===== config.mk =====
export PLATFORM = asap7
export DESIGN_NAME = ball_motion
export DESIGN_NICKNAME = d
export VERILOG_FILES = /design/src/rtl/ball_motion.sv
export SDC_FILE = /design/constraint.sdc
export NUM_CORES = 1
export LEC_CHECK = 0
export ABC_AREA = 1
export ABC_CLOCK_PERIOD_IN_PS = 990
export BUFFER_PORTS_ARGS = -buffer_cell BUFx2_ASAP7_75t_R
export CORE_AREA = 1 1 16.6 19.9
export CORNER = TC
export CTS_BUF_LIST = BUFx4_ASAP7_75t_R BUFx8_ASAP7_75t_R BUFx16f_ASAP7_75t_R
export CTS_CLUSTER_DIAMETER = 40
export DETAILED_ROUTE_END_ITERATION = 8
export DIE_AREA = 0 0 17.6 20.9
export SLEW_MARGIN = 15
export SYNTH_ARGS = -nofsm -noshare
export SYNTH_HDL_FRONTEND = slang
export SYNTH_SLANG_ARGS = --single-unit

===== constraint.sdc =====
# times in ps, capacitances in fF
create_clock -name clk -period 990 [get_ports clk]
set_input_delay 99 -clock clk [delete_from_list [all_inputs] [get_ports clk]]
set_output_delay 99 -clock clk [all_outputs]
set_load 0.5 [all_outputs]

===== src/rtl/ball_motion.sv =====
// ball_motion: ball engine for the brick-breaker game.
// Moves an SIZE x SIZE ball across a 640x480 screen once per tick, reflects it
// off the walls, the paddle and bricks, and handles serve, miss and lives.
//
// Ports
//   clk, rst           system clock, asynchronous active-low reset
//   launch_n           serve button (active-low, asynchronous to clk)
//   paddle_*           live paddle geometry from the paddle block
//   brick_hit          one-cycle request for a vertical reflection
//   x, y, active_pixels VGA scan position and visible-area flag
//   vga_color          ball colour layer (combinational)
//   ball_x, ball_y     registered ball top-left position
//   ball_size          constant SIZE
//   lives, game_over   remaining lives, game-over flag
//   ball_lost          one-cycle pulse when the ball is missed
//
// state     | meaning
// ----------+-----------------------------------------------------------
// SERVE     | ball rides on the paddle, waiting for a launch press
// MOVING    | ball in flight, updated once per tick
// LOST      | ball missed; frozen for LOST_TICKS ticks
// GAME_OVER | no lives left; ball hidden until reset
module ball_motion #(
  parameter int TICK_MAX   = 208333,
  parameter int SIZE       = 8,
  parameter int LIVES      = 3,
  parameter int LOST_TICKS = 120
) (
  input  logic        clk,
  input  logic        rst,
  input  logic        launch_n,
  input  logic [9:0]  paddle_x,
  input  logic [9:0]  paddle_y,
  input  logic [9:0]  paddle_width,
  input  logic [9:0]  paddle_height,
  input  logic        brick_hit,
  input  logic [9:0]  x,
  input  logic [9:0]  y,
  input  logic        active_pixels,
  output logic [23:0] vga_color,
  output logic [9:0]  ball_x,
  output logic [9:0]  ball_y,
  output logic [9:0]  ball_size,
  output logic [2:0]  lives,
  output logic        game_over,
  output logic        ball_lost
);

  typedef enum logic [1:0] {SERVE, MOVING, LOST, GAME_OVER} state_t;

  localparam int          LCW      = $clog2(LOST_TICKS) + 1;
  localparam logic [19:0] TICK_W   = 20'(TICK_MAX);
  localparam logic [10:0] SIZE_W   = 11'(SIZE);
  localparam logic [10:0] HALF_W   = 11'(SIZE / 2);
  localparam logic [10:0] SCR_W    = 11'd640;
  localparam logic [10:0] SCR_H    = 11'd480;
  localparam logic [9:0]  RST_X    = 10'd316;
  localparam logic [9:0]  RST_Y    = 10'd432;

  state_t           state, state_n;
  logic [19:0]      tick_cnt;
  logic             tick;
  logic             sync_1, sync_2, launch_q;
  logic [1:0]       warm;
  logic             launch_evt;
  logic             dx, dy, dx_n, dy_n;
  logic [9:0]       ball_x_n, ball_y_n;
  logic [2:0]       lives_n;
  logic             ball_lost_n;
  logic [LCW-1:0]   lost_cnt, lost_cnt_n;
  logic             pending, pending_n;

  // 11-bit views so "+SIZE" and "+width" never wrap in comparisons
  logic [10:0] bx, by, px, py, pw, xx, yy, centre, quarter;
  logic        miss, paddle_hit, steer_left, steer_right, in_ball;
  logic [9:0]  serve_x, serve_y;

  // Only the paddle's top edge matters for contact.
  logic unused_paddle_height;
  assign unused_paddle_height = ^paddle_height;

  assign bx = {1'b0, ball_x};
  assign by = {1'b0, ball_y};
  assign px = {1'b0, paddle_x};
  assign py = {1'b0, paddle_y};
  assign pw = {1'b0, paddle_width};
  assign xx = {1'b0, x};
  assign yy = {1'b0, y};

  assign tick = (tick_cnt == TICK_W);

  always_ff @(posedge clk or negedge rst) begin
    if (!rst)      tick_cnt <= '0;
    else if (tick) tick_cnt <= '0;
    else           tick_cnt <= tick_cnt + 20'd1;
  end

  // Two-flop synchronizer plus edge register. The warm-up counter keeps the
  // reset value of the flops from looking like a press when the button is
  // already held as reset is released.
  always_ff @(posedge clk or negedge rst) begin
    if (!rst) begin
      sync_1   <= 1'b1;
      sync_2   <= 1'b1;
      launch_q <= 1'b1;
      warm     <= 2'd0;
    end else begin
      sync_1   <= launch_n;
      sync_2   <= sync_1;
      launch_q <= sync_2;
      if (warm != 2'd3) warm <= warm + 2'd1;
    end
  end

  assign launch_evt = (warm == 2'd3) && launch_q && !sync_2;

  assign serve_x = paddle_x + (paddle_width >> 1) - 10'(SIZE / 2);
  assign serve_y = paddle_y - 10'(SIZE);

  assign miss        = dy && ((by + SIZE_W) >= SCR_H);
  assign paddle_hit  = dy && ((by + SIZE_W) == py) && ((bx + SIZE_W) > px) && (bx < (px + pw));
  assign centre      = bx + HALF_W;
  assign quarter     = pw >> 2;
  assign steer_left  = centre < (px + quarter);
  assign steer_right = centre >= (px + pw - quarter);

  always_ff @(posedge clk or negedge rst) begin
    if (!rst) begin
      state     <= SERVE;
      ball_x    <= RST_X;
      ball_y    <= RST_Y;
      dx        <= 1'b1;
      dy        <= 1'b0;
      lives     <= 3'(LIVES);
      ball_lost <= 1'b0;
      lost_cnt  <= '0;
      pending   <= 1'b0;
    end else begin
      state     <= state_n;
      ball_x    <= ball_x_n;
      ball_y    <= ball_y_n;
      dx        <= dx_n;
      dy        <= dy_n;
      lives     <= lives_n;
      ball_lost <= ball_lost_n;
      lost_cnt  <= lost_cnt_n;
      pending   <= pending_n;
    end
  end

  always_comb begin
    state_n     = state;
    ball_x_n    = ball_x;
    ball_y_n    = ball_y;
    dx_n        = dx;
    dy_n        = dy;
    lives_n     = lives;
    ball_lost_n = 1'b0;
    lost_cnt_n  = lost_cnt;
    pending_n   = 1'b0;
    case (state)
      SERVE: begin
        ball_x_n = serve_x;
        ball_y_n = serve_y;
        if (launch_evt) begin
          state_n = MOVING;
          dx_n    = 1'b1;
          dy_n    = 1'b0;
        end
      end
      MOVING: begin
        pending_n = pending || brick_hit;
        if (tick) begin
          pending_n = 1'b0;
          if (miss) begin
            state_n     = LOST;
            lives_n     = lives - 3'd1;
            ball_lost_n = 1'b1;
            lost_cnt_n  = LCW'(LOST_TICKS - 1);
          end else begin
            if (paddle_hit) begin
              dy_n = 1'b0;
              if (steer_left)       dx_n = 1'b0;
              else if (steer_right) dx_n = 1'b1;
            end else if (pending || brick_hit) begin
              dy_n = !dy;
            end
            // Walls are checked against the already-updated flags so a
            // paddle/brick decision can never push the ball off screen.
            if (dx_n && ((bx + SIZE_W) >= SCR_W))  dx_n = 1'b0;
            else if (!dx_n && (ball_x == 10'd0))   dx_n = 1'b1;
            if (!dy_n && (ball_y == 10'd0))        dy_n = 1'b1;
            ball_x_n = dx_n ? ball_x + 10'd1 : ball_x - 10'd1;
            ball_y_n = dy_n ? ball_y + 10'd1 : ball_y - 10'd1;
          end
        end
      end
      LOST: begin
        if (tick) begin
          if (lost_cnt == '0) state_n = (lives != 3'd0) ? SERVE : GAME_OVER;
          else                lost_cnt_n = lost_cnt - LCW'(1);
        end
      end
      default: begin
      end
    endcase
  end

  assign in_ball = active_pixels && (state != GAME_OVER) &&
                   (xx >= bx) && (xx < (bx + SIZE_W)) &&
                   (yy >= by) && (yy < (by + SIZE_W));

  assign vga_color = in_ball ? 24'hFFFFFF : 24'h000000;
  assign ball_size = 10'(SIZE);
  assign game_over = (state == GAME_OVER);

endmodule


===== asap7_excerpts/config.mk =====
# Some lines of asap7/config.mk
# The design's config.mk overrides what is set with ?=.
export DONT_USE_CELLS          = *x1p*_ASAP7* *xp*_ASAP7*
export DONT_USE_CELLS          += SDF* ICG*
export IO_PLACER_H             ?= M4
export IO_PLACER_V             ?= M5
export MIN_ROUTING_LAYER       ?= M2
export MIN_CLK_ROUTING_LAYER   ?= M4
export MAX_ROUTING_LAYER       ?= M7

===== asap7_excerpts/tech.lef =====
# Some lines of asap7/lef/asap7_tech_1x_201209.lef
LAYER M1
  TYPE ROUTING ;
  DIRECTION VERTICAL ;
  PITCH 0.036 ;
  WIDTH 0.018 ;
END M1
LAYER M2
  TYPE ROUTING ;
  DIRECTION HORIZONTAL ;
  WIDTH 0.018 ;
  PITCH 0.045 0.036 ;
END M2
LAYER M3
  TYPE ROUTING ;
  DIRECTION VERTICAL ;
  PITCH 0.036 ;
  WIDTH 0.018 ;
END M3
LAYER M4
  TYPE ROUTING ;
  DIRECTION HORIZONTAL ;
  PITCH 0.048 ;
  WIDTH 0.024 ;
END M4
LAYER M5
  TYPE ROUTING ;
  DIRECTION VERTICAL ;
  PITCH 0.048 ;
  WIDTH 0.024 ;
END M5
LAYER M6
  TYPE ROUTING ;
  DIRECTION HORIZONTAL ;
  PITCH 0.064 ;
  WIDTH 0.032 ;
END M6
LAYER M7
  TYPE ROUTING ;
  DIRECTION VERTICAL ;
  PITCH 0.064 ;
  WIDTH 0.032 ;
  TYPE ROUTING ;
  DIRECTION VERTICAL ;
END M7
# Some lines of asap7/lef/asap7sc7p5t_28_R_1x_220121a.lef
SITE asap7sc7p5t
  CLASS CORE ;
  SIZE 0.054 BY 0.270 ;
END asap7sc7p5t

===== asap7_excerpts/setRC.tcl =====
# Some lines of asap7/setRC.tcl
# Resistance in kohm and capacitance in fF, per um of wire. Final timing uses extracted values instead.
set_layer_rc -layer M2 -resistance 4.62311E-02 -capacitance 1.84542E-01
set_layer_rc -layer M3 -resistance 3.63251E-02 -capacitance 1.53955E-01
set_layer_rc -layer M4 -resistance 2.03083E-02 -capacitance 1.89434E-01
set_layer_rc -layer M5 -resistance 1.93005E-02 -capacitance 1.71593E-01
set_layer_rc -layer M6 -resistance 1.18619E-02 -capacitance 1.76146E-01
set_layer_rc -layer M7 -resistance 1.25311E-02 -capacitance 1.47030E-01
set_wire_rc -signal -resistance 3.23151E-02 -capacitance 1.73323E-01
set_wire_rc -clock -resistance 5.13971E-02 -capacitance 1.44549E-01

===== asap7_excerpts/cells.lib =====
/* An excerpt, not the whole library; the values are those that the flow read. It holds, for a
   selection of cell families, the type with the most total area after synthesis (run 1). Some cells
   of the worst setup path after layout (run 1) are included. Some of that path's arcs have their
   delay table, in full. Of an arc's conditions, only those that set its delay on the path are kept.
   All files have the units and conditions of the first. Other cells, attributes and tables are
   omitted. */
/* asap7/lib/NLDM/asap7sc7p5t_INVBUF_RVT_TT_nldm_220122.lib.gz */
library (asap7sc7p5t_INVBUF_RVT_TT_nldm_211120) {
  delay_model : table_lookup;
  capacitive_load_unit (1,ff);
  leakage_power_unit : "1pW";
  time_unit : "1ps";
  voltage_unit : "1V";
  nom_temperature : 25;
  nom_voltage : 0.7;
  operating_conditions (PVT_0P7V_25C) {
    process : 1;
    temperature : 25;
    voltage : 0.7;
  }
  lu_table_template (delay_template_7x7_x1) {
    variable_1 : input_net_transition;
    variable_2 : total_output_net_capacitance;
  }
  cell (INVx1_ASAP7_75t_R) {
    area : 0.04374;
    leakage_power () {
      value : 51.1588;
    }
    pin (Y) {
      direction : output;
      function : "!A";
      max_capacitance : 46.08;
      timing () {
        related_pin : "A";
        timing_sense : negative_unate;
        timing_type : combinational;
        cell_rise (delay_template_7x7_x1) {
          index_1 ("5, 10, 20, 40, 80, 160, 320");
          index_2 ("0.72, 1.44, 2.88, 5.76, 11.52, 23.04, 46.08");
          values ( \
            "6.90715, 9.84125, 15.5755, 26.9756, 49.6911, 95.0852, 185.841", \
            "8.69936, 11.6159, 17.3129, 28.738, 51.4415, 96.774, 187.526", \
            "11.5932, 15.2686, 21.1646, 32.4575, 55.0418, 100.506, 191.151", \
            "15.6899, 20.6986, 28.2361, 39.9619, 62.513, 107.798, 198.791", \
            "21.0838, 28.1233, 38.7407, 54.3196, 77.9532, 123.03, 213.516", \
            "28.5652, 38.3047, 53.061, 74.7708, 106.1, 154.007, 243.749", \
            "38.8422, 52.0426, 72.259, 102.852, 146.785, 210.057, 305.864" \
          );
        }
      }
    }
    pin (A) {
      direction : input;
      capacitance : 0.619928;
      rise_capacitance : 0.619928;
      fall_capacitance : 0.619647;
    }
  }
}
/* asap7/lib/NLDM/asap7sc7p5t_OA_RVT_TT_nldm_211120.lib.gz */
library (asap7sc7p5t_OA_RVT_TT_nldm_211120) {
  lu_table_template (delay_template_7x7_x1) {
    variable_1 : input_net_transition;
    variable_2 : total_output_net_capacitance;
  }
  cell (OAI21x1_ASAP7_75t_R) {
    area : 0.11664;
    leakage_power () {
      value : 140.085;
    }
    pin (Y) {
      direction : output;
      function : "(!A1 * !A2) + (!B)";
      max_capacitance : 46.08;
      timing () {
        related_pin : "A1";
        timing_sense : negative_unate;
        timing_type : combinational;
        cell_rise (delay_template_7x7_x1) {
          index_1 ("5, 10, 20, 40, 80, 160, 320");
          index_2 ("0.72, 1.44, 2.88, 5.76, 11.52, 23.04, 46.08");
          values ( \
            "10.3316, 13.1814, 18.8372, 30.0249, 52.3277, 96.8692, 185.869", \
            "11.8486, 14.727, 20.4185, 31.5702, 53.9106, 98.4307, 187.404", \
            "14.9952, 18.023, 23.7343, 34.8714, 57.1136, 101.681, 190.586", \
            "19.4931, 23.4895, 30.292, 41.7025, 63.7443, 108.134, 197.146", \
            "25.6414, 30.8957, 39.9554, 54.438, 77.4349, 121.961, 210.727", \
            "34.0132, 41.0289, 53.0984, 72.1754, 102.44, 149.52, 238.686", \
            "46.4748, 55.475, 71.1027, 96.6761, 136.315, 198.535, 293.891" \
          );
        }
      }
    }
    pin (A1) {
      direction : input;
      capacitance : 1.1124;
      rise_capacitance : 1.1124;
      fall_capacitance : 1.09705;
    }
    pin (A2) {
      direction : input;
      capacitance : 0.952497;
      rise_capacitance : 0.952497;
      fall_capacitance : 0.952422;
    }
    pin (B) {
      direction : input;
      capacitance : 1.25069;
      rise_capacitance : 1.24855;
      fall_capacitance : 1.25069;
    }
  }
}
/* asap7/lib/NLDM/asap7sc7p5t_SEQ_RVT_TT_nldm_220123.lib */
library (asap7sc7p5t_SEQ_RVT_TT_nldm_220123) {
  cell (DFFASRHQNx1_ASAP7_75t_R) {
    area : 0.37908;
    leakage_power () {
      value : 288.555;
    }
    pin (QN) {
      direction : output;
      function : "IQN";
      max_capacitance : 46.08;
    }
    pin (CLK) {
      direction : input;
      capacitance : 0.462899;
      rise_capacitance : 0.462899;
      fall_capacitance : 0.461096;
    }
    pin (D) {
      direction : input;
      capacitance : 0.561679;
      rise_capacitance : 0.561679;
      fall_capacitance : 0.558755;
    }
    pin (RESETN) {
      direction : input;
      capacitance : 0.73979;
      rise_capacitance : 0.73979;
      fall_capacitance : 0.737324;
    }
    pin (SETN) {
      direction : input;
      capacitance : 1.07945;
      rise_capacitance : 1.07724;
      fall_capacitance : 1.07945;
    }
    ff (IQN,IQNN) {
      clear : "!SETN";
      clocked_on : "CLK";
      next_state : "!D";
      preset : "!RESETN";
    }
  }
}
/* asap7/lib/NLDM/asap7sc7p5t_SIMPLE_RVT_TT_nldm_211120.lib.gz */
library (asap7sc7p5t_SIMPLE_RVT_TT_nldm_211120) {
  lu_table_template (delay_template_7x7_x1) {
    variable_1 : input_net_transition;
    variable_2 : total_output_net_capacitance;
  }
  cell (FAx1_ASAP7_75t_R) {
    area : 0.20412;
    pin (CON) {
      direction : output;
      function : "(!A * !B) + (!A * !CI) + (!B * !CI)";
      max_capacitance : 46.08;
      timing () {
        related_pin : "CI";
        timing_sense : negative_unate;
        timing_type : combinational;
        when : "(!A * B)";
        cell_rise (delay_template_7x7_x1) {
          index_1 ("5, 10, 20, 40, 80, 160, 320");
          index_2 ("0.72, 1.44, 2.88, 5.76, 11.52, 23.04, 46.08");
          values ( \
            "18.5292, 24.3588, 35.7799, 58.4032, 103.493, 193.529, 373.62", \
            "20.0723, 25.8776, 37.3081, 60.1437, 105.255, 195.299, 375.353", \
            "23.0903, 28.9828, 40.3977, 63.193, 108.287, 198.24, 378.392", \
            "29.4827, 35.5839, 47.0042, 69.6555, 114.823, 204.723, 384.704", \
            "38.4409, 46.6601, 60.2238, 83.0802, 127.573, 217.715, 398.184", \
            "50.8361, 61.5532, 79.7082, 108.747, 155.583, 244.996, 424.536", \
            "67.4513, 81.5754, 105.874, 144.815, 205.82, 300.854, 479.231" \
          );
        }
      }
    }
    pin (SN) {
      direction : output;
      function : "(A * B * !CI) + (A * !B * CI) + (!A * B * CI) + (!A * !B * !CI)";
      max_capacitance : 46.08;
    }
    pin (A) {
      direction : input;
      capacitance : 1.82696;
      rise_capacitance : 1.82329;
      fall_capacitance : 1.82696;
    }
    pin (B) {
      direction : input;
      capacitance : 1.99671;
      rise_capacitance : 1.99586;
      fall_capacitance : 1.99671;
    }
    pin (CI) {
      direction : input;
      capacitance : 1.49446;
      rise_capacitance : 1.4923;
      fall_capacitance : 1.49446;
    }
  }
  cell (NOR2x1_ASAP7_75t_R) {
    area : 0.08748;
    leakage_power () {
      value : 82.0628;
    }
    pin (Y) {
      direction : output;
      function : "(!A * !B)";
      max_capacitance : 46.08;
    }
    pin (A) {
      direction : input;
      capacitance : 1.00136;
      rise_capacitance : 0.963743;
      fall_capacitance : 1.00136;
    }
    pin (B) {
      direction : input;
      capacitance : 1.01718;
      rise_capacitance : 1.01718;
      fall_capacitance : 1.01471;
    }
  }
  cell (XOR2x2_ASAP7_75t_R) {
    area : 0.16038;
    leakage_power () {
      value : 239.295;
    }
    pin (Y) {
      direction : output;
      function : "(A * !B) + (!A * B)";
      max_capacitance : 92.16;
    }
    pin (A) {
      direction : input;
      capacitance : 0.920837;
      rise_capacitance : 0.839147;
      fall_capacitance : 0.920837;
    }
    pin (B) {
      direction : input;
      capacitance : 0.972031;
      rise_capacitance : 0.972031;
      fall_capacitance : 0.964337;
    }
  }
}

# After elaboration in Yosys (flattened, before gate mapping)
# Index checks and enable logic that the tools add are counted.
[totals]
register_bits = 62
in_bits = 65
elab_cells = 143
[classes]
add_sub_neg = 17
n_lt_le_gt_ge = 10
n_eq_ne = 15
n_mux = 55
n_reduce_logical = 32
[ops]
columns = ["cell", "n"]
rows = [
  ["10-bit 2-to-1 mux", 6],
  ["10-bit case mux with 2 select lines", 2],
  ["10-bit by 11-bit < comparator with 1-bit output", 3],
  ["8-bit 2-to-1 mux", 4],
  ["1-bit 2-to-1 mux", 31],
  ["24-bit 2-to-1 mux", 1],
  ["10-bit by 4-bit adder with 11-bit output (second input constant)", 2],
  ["10-bit by 1-bit adder with 10-bit output (second input constant)", 2],
  ["20-bit by 1-bit adder with 20-bit output (second input constant)", 1],
  ["20-bit by 18-bit == test with 1-bit output (second input constant)", 1],
  ["10-bit greater-or-equal comparator", 2],
  ["10-bit zero test", 2],
  ["20-bit 2-to-1 mux", 1],
  ["10-bit by 1-bit subtractor with 10-bit output (second input constant)", 2],
  ["2-bit inequality test (second input constant)", 9],
  ["8-bit case mux with 2 select lines", 1],
  ["1-bit logical AND", 14],
  ["2-bit 2-to-1 mux", 6],
  ["10-bit by 10-bit adder with 11-bit output", 1],
  ["10-bit by 3-bit adder with 11-bit output (second input constant)", 1],
  ["10-bit by 8-bit adder with 11-bit output", 1],
  ["11-bit by 10-bit == test with 1-bit output", 1],
  ["11-bit by 10-bit greater-or-equal comparator with 1-bit output (second input constant)", 1],
  ["11-bit greater-or-equal comparator", 1],
  ["24 further kinds", 33],
]

# Longest topological paths before layout
# Gate-level depths: netlist (run 1).
[logic_depth]
ltp_word = 20
mapped_depth = 30
mapped_depth_nobuf = 29

# Worst setup path after synthesis (run 1)
# OpenSTA, ideal clock, no wires.
[synth_timing]
path_kind = "input to register"
from = "in paddle_width[1]"
to = "reg ball_y[9]"
arrival_ps = 844.3
setup_slack_ps = 118.4
cell_stages = 28
n_path_buf = 1
cell_sequence = "BUFx3 -> INVx1 -> FAx1 -> NAND2x1 -> AOI21x1 -> AOI21x1 -> NOR2x1 -> OA22x2 -> FAx1 -> INVx1 -> FAx1 -> AO22x1 -> OAI21x1 -> NAND2x1 -> AND2x2 -> NOR2x2 -> INVx1 -> FAx1 -> FAx1 -> INVx1 -> AND2x2 -> OAI22x1 -> OAI21x1 -> NOR2x1 -> AO21x1 -> OA21x2 -> OA21x2 -> OAI22x1"
[synth_between]
elab_chain_cells = 17
[synth_lines]
columns = ["element", "line", "text"]
rows = [
  ["from (decl)", "34", "input logic [9:0] paddle_width,"],
  ["10-bit by 10-bit adder with 11-bit output (*)", "121", "assign paddle_hit = dy && ((by + SIZE_W) == py) && ((bx + SIZE_W) > px) && (bx < (px + pw));"],
  ["10-bit by 11-bit < comparator with 1-bit output (*)", "121", ""],
  ["1-bit logical AND (*)", "121", ""],
  ["1-bit 2-to-1 mux (*)", "181", "if (paddle_hit) begin"],
  ["1-bit 2-to-1 mux (*)", "175", "if (miss) begin"],
  ["1-bit 2-to-1 mux (*)", "173", "if (tick) begin"],
  ["1-bit 2-to-1 mux (*)", "161", "case (state)"],
  ["1-bit zero test", "192", "if (!dy_n && (ball_y == 10'd0)) dy_n = 1'b1;"],
  ["1-bit logical AND", "192", ""],
  ["1-bit 2-to-1 mux (*)", "192", ""],
  ["1-bit 2-to-1 mux (*)", "175", ""],
  ["1-bit 2-to-1 mux (*)", "173", ""],
  ["1-bit 2-to-1 mux (*)", "161", ""],
  ["10-bit 2-to-1 mux (*)", "194", "ball_y_n = dy_n ? ball_y + 10'd1 : ball_y - 10'd1;"],
  ["10-bit 2-to-1 mux (*)", "175", ""],
  ["10-bit 2-to-1 mux (*)", "173", ""],
  ["10-bit case mux with 2 select lines (*)", "161", ""],
  ["to (signal assigned)", "141", "ball_y <= ball_y_n;"],
  ["to (decl)", "42", "output logic [9:0] ball_y,"],
]
# Mark *: on every way between the ends. The rest lies on a longest branch, timed or not. The select of a mux whose other input is x is not followed.
# A chain may end at the register's enable or synchronous reset.

# Worst setup path after layout (run 1)
[layout_timing]
from = "in paddle_x[0]"
to = "reg ball_y[9]"
[layout_between]
elab_chain_cells = 17
[layout_lines]
columns = ["element", "line", "text"]
rows = [
  ["from (decl)", "32", "input logic [9:0] paddle_x,"],
  ["10-bit by 10-bit adder with 11-bit output / 11-bit by 10-bit > comparator with 1-bit output (equally long branches)", "121", ""],
  ["10-bit by 11-bit < comparator with 1-bit output / 1-bit logical AND (equally long branches)", "121", ""],
  ["1-bit logical AND (*)", "121", ""],
  ["1-bit 2-to-1 mux (*)", "181", ""],
  ["1-bit 2-to-1 mux (*)", "175", ""],
  ["1-bit 2-to-1 mux (*)", "173", ""],
  ["1-bit 2-to-1 mux (*)", "161", ""],
  ["1-bit zero test", "192", ""],
  ["1-bit logical AND", "192", ""],
  ["1-bit 2-to-1 mux (*)", "192", ""],
  ["1-bit 2-to-1 mux (*)", "175", ""],
  ["1-bit 2-to-1 mux (*)", "173", ""],
  ["1-bit 2-to-1 mux (*)", "161", ""],
  ["10-bit 2-to-1 mux (*)", "194", ""],
  ["10-bit 2-to-1 mux (*)", "175", ""],
  ["10-bit 2-to-1 mux (*)", "173", ""],
  ["10-bit case mux with 2 select lines (*)", "161", ""],
]
# Marks and branches as above.

# Cells and area after synthesis (run 1), for the excerpt's cell types
[synth_cell_usage]
columns = ["lib_cell", "n", "total_area_um2"]
rows = [
  ["DFFASRHQNx1", 62, 23.503],
  ["XOR2x2", 63, 10.104],
  ["NOR2x1", 103, 9.010],
  ["OAI21x1", 72, 8.398],
  ["INVx1", 178, 7.786],
  ["FAx1", 19, 3.878],
  ["other types (40)", 559, 57.693],
  ["total", 1056, 120.372],
]

# Slew, load and delay along the final worst setup path (run 1)
# Loads are pin plus wire capacitance. Wire resistance can move a delay away from a plain table lookup.
[layout_launch]
path_kind = "input to register"
port_arrival_ps = 99.0
[layout_path_arcs]
columns = ["lib_cell", "pins", "edge_in_out", "input_wire_delay_ps", "input_transition_ps", "fanout", "load_fF", "cell_delay_ps", "out_arrival_ps"]
rows = [
  ["BUFx2", "A -> Y", "fall -> fall", 0.0, 0.1, 8, 8.47, 29.1, 128.2],
  ["NAND2x2", "A -> Y", "fall -> rise", 1.0, 34.9, 2, 2.63, 22.9, 152.1],
  ["FAx1", "CI -> CON", "rise -> fall", 0.1, 23.7, 3, 3.49, 36.2, 188.4],
  ["NAND2x1", "A -> Y", "fall -> rise", 0.3, 56.8, 1, 1.07, 26.9, 215.7],
  ["AOI21x1", "A2 -> Y", "rise -> fall", 0.1, 26.8, 2, 2.69, 18.4, 234.1],
  ["AOI21x1", "A2 -> Y", "fall -> rise", 0.4, 26.2, 4, 4.53, 30.5, 265.0],
  ["NOR2x1", "B -> Y", "rise -> fall", 0.7, 47.8, 1, 0.61, 15.5, 281.2],
  ["OA22x2", "A1 -> Y", "fall -> fall", 0.0, 16.0, 1, 2.31, 29.6, 310.9],
  ["FAx1", "CI -> CON", "fall -> rise", 0.4, 15.9, 1, 0.84, 22.8, 334.1],
  ["INVx1", "A -> Y", "rise -> fall", 0.1, 41.9, 1, 1.57, 18.7, 352.9],
  ["FAx1", "CI -> SN", "fall -> fall", 0.1, 20.8, 5, 4.37, 109.5, 462.5],
  ["AO22x1", "A2 -> Y", "fall -> fall", 0.2, 129.6, 1, 1.21, 48.7, 511.4],
  ["[4 not listed]", "-", "-", "-", "-", "-", "-", "-", "-"],
  ["INVx1", "A -> Y", "rise -> fall", 0.3, 51.4, 7, 6.68, 41.1, 655.1],
  ["FAx1", "CI -> CON", "fall -> rise", 0.6, 55.9, 2, 2.29, 47.1, 702.9],
  ["FAx1", "CI -> CON", "rise -> fall", 0.1, 65.2, 2, 1.59, 36.4, 739.4],
  ["INVx1", "A -> Y", "fall -> rise", 0.1, 43.1, 2, 1.60, 22.1, 761.6],
  ["AND2x2", "A -> Y", "rise -> rise", 0.1, 25.4, 1, 1.27, 23.8, 785.5],
  ["OAI22x1", "A2 -> Y", "rise -> fall", 0.1, 11.8, 3, 3.06, 17.8, 803.3],
  ["OAI21x1", "A1 -> Y", "fall -> rise", 0.3, 34.4, 4, 3.49, 30.8, 834.4],
  ["NOR2x1", "B -> Y", "rise -> fall", 0.2, 41.2, 1, 0.65, 15.0, 849.5],
  ["AO21x1", "B -> Y", "fall -> fall", 0.0, 14.6, 2, 1.25, 25.5, 875.1],
  ["OA21x2", "A1 -> Y", "fall -> fall", 0.0, 13.7, 1, 0.68, 24.2, 899.3],
  ["OA21x2", "B -> Y", "fall -> fall", 0.1, 9.8, 1, 1.14, 18.0, 917.3],
  ["OAI22x1", "A1 -> Y", "fall -> rise", 0.1, 11.3, 1, 0.72, 11.8, 929.2],
]
[layout_path_end]
arrival_ps = 929.3
required_time_ps = 1030.0
setup_slack_ps = 100.7

==> metrics.cfg, run 1 <==
[outcome]
status=finished, final reports clean

[timing]
hold_viol=0
tightest_slew_ps=167
max_freq_mhz=1120
finalSetupViolCount=0
relSlewSlack_pct=47.7
period_needed_ps=889
setup_tns_ps=0
worst_clock_skew_ps=4.28
drv_slew=0
fin_crit_sh_pct=89.8
rsz0062_at_grt=no
finalWorstSetupSlack_ps=101

[final_layout]
diodes=0
fillers=1655
regArea_um2=23.5
multi_input_area_um2=82.4
syn2layout_area_growth_pct=8.53
final_cell_mix=178 x INVx1, 103 x NOR2x1, 103 x BUFx2
fin_nets=1255
final_common_cell=INVx1
drive_above_1_share_pct=29.1

[grt]
track_usage_pct=8.39
grt.overflow.total=0
grt_pass1_wl_um=4030
grt_pass1_vias=8580
grt_max_degree=41

[route]
route.detailed.drc=0
wl_per_cell_um=1.93
drt_first_iter_violations=192
firstDrtPassIters=4
vias_per_cell=6.71
dr_total_vias=8816
ant_nets=0
routed_wl_um=2540

[yosys]
yosysTopAreaCell=DFFASRHQNx1
synth_cells=1056
syn_area_um2=120
synth-seq-area-share_pct=19.5
synth_flop_cell=DFFASRHQNx1
synth.top_cell.area_share_pct=19.5
synthDistinctLibCells=46
synth_seq_cells=62
ys_top_cells_by_area=DFFASRHQNx1 20%, XOR2x2 8.4%, NOR2x1 7.5%
ys_warn_count=1
async_flop_share_pct=100
synth_area_per_cell_um2=0.114

[critical_path]
worstSetupPathType=primary input to flip-flop
crit_top_cell=FAx1
cp_max_fo=10
ff2ff_setup_slack_ps=220
rr_endpoint=ball_y[9]
reg2reg_from=ball_x[3]
start_kind=primary input
endpoint_kind=flip-flop
r2r_cells=25
slowest_delay_ps=110
cp.required_ps=1030
cp_slowest_cell=FAx1
worstPathArrival_ps=929

[clock_network]
max-clock-path-buffers=2
clock_sinks=62
cts_max_level=3
cts-resized-gates=0
cts_buffers=9
clk_pin_slew_ps=22
cts_hold_buf=0
cts_setup_buffers=0
tritoncts=done
insertion_delay_ps=62
cts_root_buffer=BUFx4

[placement]
dp.final_hpwl_um=2090
place.gp.congestion=0.572
post-place-ws_ps=38.0
io_buffers=103

[worst_hold_path]
holdCritStartpoint=launch_n
hold_end=sync_1
hold_depth=1
min_path_type=primary input to flip-flop

[floorplanning]
initial_core_util_pct=41.5
num_rows=69
dieArea_um2=368
dieWidth_um=17.6
core_um2=290
io-pin-count=124
die_h_um=20.9

[power_and_ir_drop]
ir_drop_uv=1780
p_leak_nw=89.8
p_per_area_nw_per_um2=5790

[job]
maxCapViolations=0

## per-layer routing
| metal | routed length (um) | up-vias | share of wire [%] | track usage, % |
|---|---|---|---|---|
| M7 | 0 | - | 0 | 0 |
| M1 | - | 3517 | - | - |
| M2 | 959 | 4889 | 38 | 18.3 |
| M3 | 1360 | 326 | 54 | 18.8 |
| M4 | 137 | 84 | 5.4 | 1.37 |
| M5 | 77 | 0 | 3.0 | 1.85 |
| M6 | 0 | 0 | 0 | 0 |
## area by class of cell
cell class	count	share of cell area (%)
timing repair buffer	107	6.02
sequential	62	18.0
clock inverter	6	0.335
tie	72	2.41
inverter	184	6.24
multi-input combinational	735	63.1
clock buffer	10	0.837
tap	138	3.08
## synth_stat cells (6+ instances only)
cell type    instances
INVx1              178
NOR2x1             103
NAND2x1             85
OAI21x1             72
AO21x1              71
XOR2x2              63
DFFASRHQNx1         62
BUFx2               55
AND2x2              52
AOI21x1             44
OA21x2              38
AND3x1              36
FAx1                19
AOI22x1             18
XNOR2x2             13
AO22x1              11
OA211x2             11
OA22x2              11
AO221x1             10
AND4x1               9
MAJx2                9
BUFx3                7
BUFx6f               7
NAND3x1              7
OAI22x1              7
OR3x1                7
AND5x1               6
NAND2x2              6
## cells by family (layout without fill, tap and decap cells)
family | Yosys count | count (layout) | share of synthesized area, %
xor+xnor | 81 | 81 | 10.9
fa+ha+maj | 28 | 28 | 4.20
compound gates | 300 | 300 | 28.2
other cells | 2 | 72 | 0.0727
flops | 62 | 62 | 19.5
buf+inv | 257 | 307 | 11.9
simple gates | 326 | 326 | 25.2
## worst max-delay path: cells and delay by family
family | cells | cell delay [ps]
AO/OA/AOI/OAI | 11 | 274
AND/OR/NAND/NOR | 8 | 186
adder cells (fa/ha/maj) | 5 | 252
buffers and inverters | 4 | 111
## power by group
group	total (mW)	switching [mW]	internal [mW]
Sequential	0.119	0.0400	0.0790
Clock	0.0506	0.0288	0.0218
Combinational	0.587	0.328	0.260
## sequential cells by signal, summed over array words and instances, names as in the netlist
signal / cells
lost_cnt: 8
launch_q: 1
sync_1: 1
tick_cnt: 20
state: 2
ball_lost: 1
pending: 1
sync_2: 1
ball_y: 10
dx: 1
lives: 3
dy: 1
ball_x: 10
warm: 2
## metrics by stage
step / util (%) / hold slack [ps] / power (mW) / area [um^2] / cells
floorplan: - / 46.6 / 0.647 / 123 / 1126
global placement: 44.6 / 47.9 / 0.708 / 129 / 1298
finish: 45.1 / 35.6 / 0.757 / 131 / 1314
global route: 45.1 / 30.9 / 0.793 / 131 / 1314
CTS: 45.1 / 33.1 / 0.761 / 131 / 1314
detailed placement: 44.6 / 48.5 / 0.709 / 129 / 1298
## worst max path at each step
stage / start / to / slack [ps] / cells past startpoint
4_1_cts: paddle_x[0] / ball_y[9] / 103 / 28
5_1_grt: paddle_width[1] / ball_y[9] / 64 / 28
3_3_place_gp: paddle_x[0] / ball_y[9] / 46 / 28
2_1_floorplan: paddle_width[1] / ball_y[9] / 118 / 28
6_report: paddle_x[0] / ball_y[9] / 101 / 28
3_5_place_dp: paddle_x[0] / ball_y[9] / 38 / 28
No activity file was read; power rests on OpenSTA's default activity.
==> run 2, diff against run 1 <==
--- a/config.mk
+++ b/config.mk
@@ -6,14 +6,17 @@
 export NUM_CORES = 1
 export LEC_CHECK = 0
 export ABC_AREA = 1
-export ABC_CLOCK_PERIOD_IN_PS = 990
+export ABC_CLOCK_PERIOD_IN_PS = 970
 export BUFFER_PORTS_ARGS = -buffer_cell BUFx2_ASAP7_75t_R
+export CELL_PAD_IN_SITES_DETAIL_PLACEMENT = 1
+export CELL_PAD_IN_SITES_GLOBAL_PLACEMENT = 1
 export CORE_AREA = 1 1 16.6 19.9
 export CORNER = TC
 export CTS_BUF_LIST = BUFx4_ASAP7_75t_R BUFx8_ASAP7_75t_R BUFx16f_ASAP7_75t_R
 export CTS_CLUSTER_DIAMETER = 40
 export DETAILED_ROUTE_END_ITERATION = 8
 export DIE_AREA = 0 0 17.6 20.9
+export PLACE_DENSITY = 0.87
 export SLEW_MARGIN = 15
 export SYNTH_ARGS = -nofsm -noshare
 export SYNTH_HDL_FRONTEND = slang
==> constraint.sdc (replaced) <==
# times in ps, capacitances in fF
create_clock -name clk -period 970 [get_ports clk]
set_input_delay 97 -clock clk [delete_from_list [all_inputs] [get_ports clk]]
set_output_delay 97 -clock clk [all_outputs]
set_load 0.5 [all_outputs]
==> metrics.cfg, run 2 (same netlist as run 1, synthesis figures left out) <==
[power_and_ir_drop]
p_per_area_nw_per_um2=5970  ; was 5790 nW/um^2
ir_drop_uv=1830  ; was 1780 uV
p_leak_nw=89.7  ; was 89.8 nW

[final_layout]
final_cell_mix=178 x INVx1, 103 x NOR2x1, 103 x BUFx2  ; unchanged
largest_reg_flops=20  ; unchanged
layout.cells.non_filler=1313  ; was 1314
top_regs=tick_cnt x20, ball_x x10, ball_y x10  ; unchanged
multi_input_area_um2=82.4  ; unchanged
syn2layout_area_growth_pct=8.45  ; was 8.53%
diodes=0  ; unchanged
largest_register=tick_cnt  ; unchanged
final_common_cell=INVx1  ; unchanged
fillers=2036  ; was 1655
drive_above_1_share_pct=29.0  ; was 29.1%
regArea_um2=23.5  ; unchanged
fin_nets=1254  ; was 1255

[timing]
hold_viol=0  ; unchanged
relSlewSlack_pct=22.1  ; was 47.7%
tightest_slew_ps=249  ; was 167 ps
rsz0062_at_grt=no  ; unchanged
period_needed_ps=888
worst_clock_skew_ps=5.17  ; was 4.28 ps
drv_slew=0  ; unchanged
fin_crit_sh_pct=91.5
finalSetupViolCount=0  ; unchanged
max_freq_mhz=1130
setup_tns_ps=0  ; unchanged

[outcome]
status=finished, final reports clean  ; unchanged

[grt]
grt_pass1_wl_um=4290  ; was 4030 um
grt_pass1_vias=9046  ; was 8580
grt.overflow.total=0  ; unchanged
grt_max_degree=63  ; was 41
track_usage_pct=8.85  ; was 8.39%

[route]
vias_per_cell=6.93  ; was 6.71
drt_first_iter_violations=207  ; was 192
dr_total_vias=9100  ; was 8816
wl_m2_um=937  ; was 959 um
route.detailed.drc=0  ; unchanged
wl_per_cell_um=2.05  ; was 1.93 um
route.m4.wl_um=201  ; was 137 um
firstDrtPassIters=4  ; unchanged
ant_nets=0  ; unchanged
routed_wl_um=2700  ; was 2540 um
dr.max_layer_used=M5  ; unchanged
route.m3.wl_um=1500  ; was 1360 um

[clock_network]
cts_root_buffer=BUFx4  ; unchanged
insertion_delay_ps=63  ; was 62 ps
clk_pin_slew_ps=20  ; was 22 ps
tritoncts=done  ; unchanged
cts_setup_buffers=0  ; unchanged
max-clock-path-buffers=2  ; unchanged
clock_sinks=62  ; unchanged
cts-resized-gates=0  ; unchanged
cts_buffers=9  ; unchanged
cts_hold_buf=0  ; unchanged
cts_max_level=3  ; unchanged

[worst_hold_path]
min_path_type=primary input to flip-flop  ; unchanged

[critical_path]
cp.required_ps=1012  ; was 1030 ps
worstPathArrival_ps=930  ; was 929 ps
cp_max_fo=10  ; unchanged
endpoint_kind=flip-flop  ; unchanged
start_kind=primary input  ; unchanged
worstSetupPathType=primary input to flip-flop  ; unchanged

[placement]
dp_cells=1297  ; was 1298
io_buffers=103  ; unchanged
dp.final_hpwl_um=2260  ; was 2090 um
place.gp.congestion=0.568  ; was 0.572

[floorplanning]
dieWidth_um=17.6  ; unchanged
die_h_um=20.9  ; unchanged
io-pin-count=124  ; unchanged
dieArea_um2=368  ; unchanged
core_um2=290  ; unchanged
initial_core_util_pct=41.5  ; unchanged
num_rows=69  ; unchanged

[job]
maxCapViolations=0  ; unchanged

## run 2: changes by cell type in the layout (fill, tap and decap cells not counted), sizes merged
cell,delta
BUF,-1
## run 2: worst paths after layout
| check | start | end | slack (ps) | cells past startpoint |
|---|---|---|---|---|
| hold / removal | launch_n | sync_1 | 35 | 1 |
| hold reg to reg | sync_2 | launch_q | 47 | 1 |
| min in group asynchronous | rst | tick_cnt[12] | 73 | 2 |
| setup / recovery | paddle_x[0] | ball_y[9] | 82 | 28 |
| setup reg to reg | ball_x[3] | ball_y[9] | 199 | 25 |
| max in group asynchronous | rst | sync_1 | 783 | 2 |
## run 2: routing by layer
layer / vias to the layer above / global-route usage (%)
M1: 3516 / -
M2: 5128 / 18.5
M3: 395 / 20.7
M4: 61 / 1.48
M5: 0 / 1.60
M6: 0 / 0
M7: - / 0
## run 2: power by group
| group | switching (mW) | internal, mW |
|---|---|---|
| combinational | 0.340 | 0.266 |
| clock | 0.0291 | 0.0223 |
| sequential | 0.0413 | 0.0807 |
## run 2: final cells by class
class                   instances  area share, %
clock buffers                  10          0.838
clock inverters                 6          0.335
inverters                     184           6.24
multi-input cells             735           63.1
flip-flops and latches         62           18.0
well taps                     138           3.08
tie cells                      72           2.41
repair buffers                106           5.95
## run 2: through the flow
| step | hold WS (ps) | power (mW) | worst slack, ps | utilization, % | cell area, um^2 |
|---|---|---|---|---|---|
| 4_1_cts | 33.1 | 0.782 | 82.7 | 45.1 | 131 |
| 6_report | 35.2 | 0.780 | 82.2 | 45.1 | 131 |
| 5_1_grt | 31.1 | 0.815 | 37.5 | 45.1 | 131 |
| 2_1_floorplan | 46.6 | 0.660 | 100 | - | 123 |
| 3_3_place_gp | 47.2 | 0.720 | 33.3 | 44.5 | 129 |
| 3_5_place_dp | 48.4 | 0.730 | 16.3 | 44.5 | 129 |
## run 2: worst max-delay path, cell delays in order
cell and delay, ps:
BUFx2 29, NAND2x2 23, FAx1 36, NAND2x1 27, AOI21x1 17, AOI21x1 30
NOR2x1 16, OA22x2 29, FAx1 22, INVx1 19, FAx1 112, AO22x1 50
OAI21x1 20, NAND2x1 20, AND2x2 31, NOR2x2 30, INVx1 42, FAx1 47
FAx1 37, INVx1 23, AND2x2 24, OAI22x1 18, OAI21x1 30, NOR2x1 15
AO21x1 25, OA21x2 24, OA21x2 19, OAI22x1 11
==> run 3, diff against run 2 <==
--- a/config.mk
+++ b/config.mk
@@ -14,10 +14,12 @@
 export CORNER = TC
 export CTS_BUF_LIST = BUFx4_ASAP7_75t_R BUFx8_ASAP7_75t_R BUFx16f_ASAP7_75t_R
 export CTS_CLUSTER_DIAMETER = 40
+export CTS_CLUSTER_SIZE = 12
 export DETAILED_ROUTE_END_ITERATION = 8
 export DIE_AREA = 0 0 17.6 20.9
 export PLACE_DENSITY = 0.87
-export SLEW_MARGIN = 15
+export RECOVER_POWER = 50
+export SLEW_MARGIN = 20
 export SYNTH_ARGS = -nofsm -noshare
 export SYNTH_HDL_FRONTEND = slang
 export SYNTH_SLANG_ARGS = --single-unit
==> metrics.cfg, run 3 (same netlist as run 1, synthesis figures left out) <==
[critical_path]
worstSetupPathType=primary input to flip-flop  ; unchanged
slowest_delay_ps=113  ; was 112 ps
critPathTopFamily=compound AO/OA/AOI/OAI gates  ; unchanged
cp_slowest_cell=FAx1  ; unchanged
reg2reg_from=ball_x[3]  ; unchanged
rr_endpoint=ball_y[9]  ; unchanged
r2r_cells=25  ; unchanged
critPathBufInv=4  ; unchanged
crit_top_cell=FAx1  ; unchanged
cp.required_ps=1011  ; was 1012 ps
worstPathArrival_ps=934  ; was 930 ps
start_kind=primary input  ; unchanged
cp_max_fo=10  ; unchanged
endpoint_kind=flip-flop  ; unchanged
ff2ff_setup_slack_ps=197  ; was 199 ps

[route]
drt_first_iter_violations=228  ; was 207
firstDrtPassIters=4  ; unchanged
route.m3.wl_um=1510  ; was 1500 um
route.detailed.drc=0  ; unchanged
wl_per_cell_um=2.07  ; was 2.05 um
dr_total_vias=9125  ; was 9100
wl_m2_um=941  ; was 937 um
vias_per_cell=6.94  ; was 6.93
route.m4.wl_um=202  ; was 201 um
routed_wl_um=2720  ; was 2700 um
ant_nets=0  ; unchanged

[placement]
place_area_um2=129  ; unchanged
place.gp.congestion=0.568  ; unchanged
dp_cells=1297  ; unchanged
io_buffers=103  ; unchanged
dp.final_hpwl_um=2260  ; unchanged
post-place-ws_ps=16.3  ; unchanged

[floorplanning]
io-pin-count=124  ; unchanged
initial_core_util_pct=41.5  ; unchanged
dieArea_um2=368  ; unchanged
dieWidth_um=17.6  ; unchanged
num_rows=69  ; unchanged
core_um2=290  ; unchanged
die_h_um=20.9  ; unchanged

[clock_network]
clock_sinks=62  ; unchanged
cts_setup_buffers=0  ; unchanged
cts_max_level=3  ; unchanged
max-clock-path-buffers=2  ; unchanged
cts_hold_buf=0  ; unchanged
tritoncts=done  ; unchanged
insertion_delay_ps=62  ; was 63 ps
clk_pin_slew_ps=20  ; about the same
cts-resized-gates=0  ; unchanged
cts_root_buffer=BUFx4  ; unchanged
cts_buffers=9  ; unchanged

[worst_hold_path]
hold_end=sync_1  ; unchanged
min_path_type=primary input to flip-flop  ; unchanged
hold_depth=1  ; unchanged
holdCritStartpoint=launch_n  ; unchanged

[final_layout]
multi_input_area_um2=82.4  ; unchanged
drive_above_1_share_pct=29.1  ; was 29.0%
top_regs=tick_cnt x20, ball_x x10, ball_y x10  ; unchanged
largest_register=tick_cnt  ; unchanged
layout.cells.non_filler=1315  ; was 1313
final_cell_mix=179 x INVx1, 104 x BUFx2, 103 x NOR2x1  ; was 178 x INVx1, 103 x NOR2x1, 103 x BUFx2
diodes=0  ; unchanged
fillers=2036  ; unchanged
final_common_cell=INVx1  ; unchanged
largest_reg_flops=20  ; unchanged
syn2layout_area_growth_pct=8.67  ; was 8.45%
fin_area_um2=131  ; about the same
fin_nets=1256  ; was 1254
regArea_um2=23.5  ; unchanged

[timing]
rsz0062_at_grt=no  ; unchanged
drv_slew=0  ; unchanged
tightest_slew_ps=308  ; was 249 ps
max_freq_mhz=1120  ; was 1130 MHz
worst_clock_skew_ps=4.41  ; was 5.17 ps
setup_tns_ps=0  ; unchanged
finalWorstSetupSlack_ps=77.1  ; was 82.2 ps
fin_crit_sh_pct=92.1  ; was 91.5%
period_needed_ps=893  ; was 888 ps
relSlewSlack_pct=3.68  ; was 22.1%
finalSetupViolCount=0  ; unchanged
hold_viol=0  ; unchanged

[grt]
grt_pass1_vias=9046  ; unchanged
track_usage_pct=8.85  ; unchanged
grt_pass1_wl_um=4290  ; unchanged
grt.overflow.total=0  ; unchanged
grt_max_degree=63  ; unchanged

[power_and_ir_drop]
p_leak_nw=90.1  ; was 89.7 nW
ir_drop_uv=1820  ; was 1830 uV
p_per_area_nw_per_um2=5980  ; was 5970 nW/um^2
finalPower_mw=0.782  ; was 0.780 mW

[job]
maxCapViolations=0  ; unchanged

[outcome]
status=finished, final reports clean  ; unchanged

[run 3: through the flow]
step                util (%)  hold WS (ps)
floorplan                  -          46.6
global placement        44.5          47.2
detailed placement      44.5          48.4
CTS                     45.1          33.1
global route            45.1          31.1
finish                  45.1          35.4
[run 3: metal layers]
metal | track usage, % | vias up | share of wire, %
M6 | 0 | 0 | 0
M3 | 20.7 | 411 | 55
M7 | 0 | - | 0
M1 | - | 3519 | -
M2 | 18.5 | 5129 | 35
M5 | 1.60 | 0 | 2.4
M4 | 1.48 | 66 | 7.4
[run 3: worst max-delay path by stage]
stage | startpoint | to | cells past startpoint
3_5_place_dp | paddle_x[0] | ball_y[9] | 28
3_3_place_gp | paddle_x[0] | ball_y[9] | 28
4_1_cts | paddle_x[0] | ball_y[9] | 28
2_1_floorplan | paddle_width[1] | ball_y[9] | 28
6_report | paddle_x[0] | ball_y[9] | 28
5_1_grt | paddle_x[0] | ball_y[9] | 28
[run 3: final cells by class]
| cell class | count | share of cell area [%] |
|---|---|---|
| Tie cell | 72 | 2.41 |
| Clock inverter | 6 | 0.334 |
| Multi-Input combinational cell | 735 | 63.0 |
| Clock buffer | 10 | 0.836 |
| Inverter | 184 | 6.22 |
| Sequential cell | 62 | 18.0 |
| Timing Repair Buffer | 108 | 6.15 |
| Tap cell | 138 | 3.08 |
[run 3: report_power, final]
part,internal (mW),total (mW),switching [mW]
clock network,0.0223,0.0511,0.0288
registers,0.0807,0.122,0.0413
logic,0.267,0.609,0.341
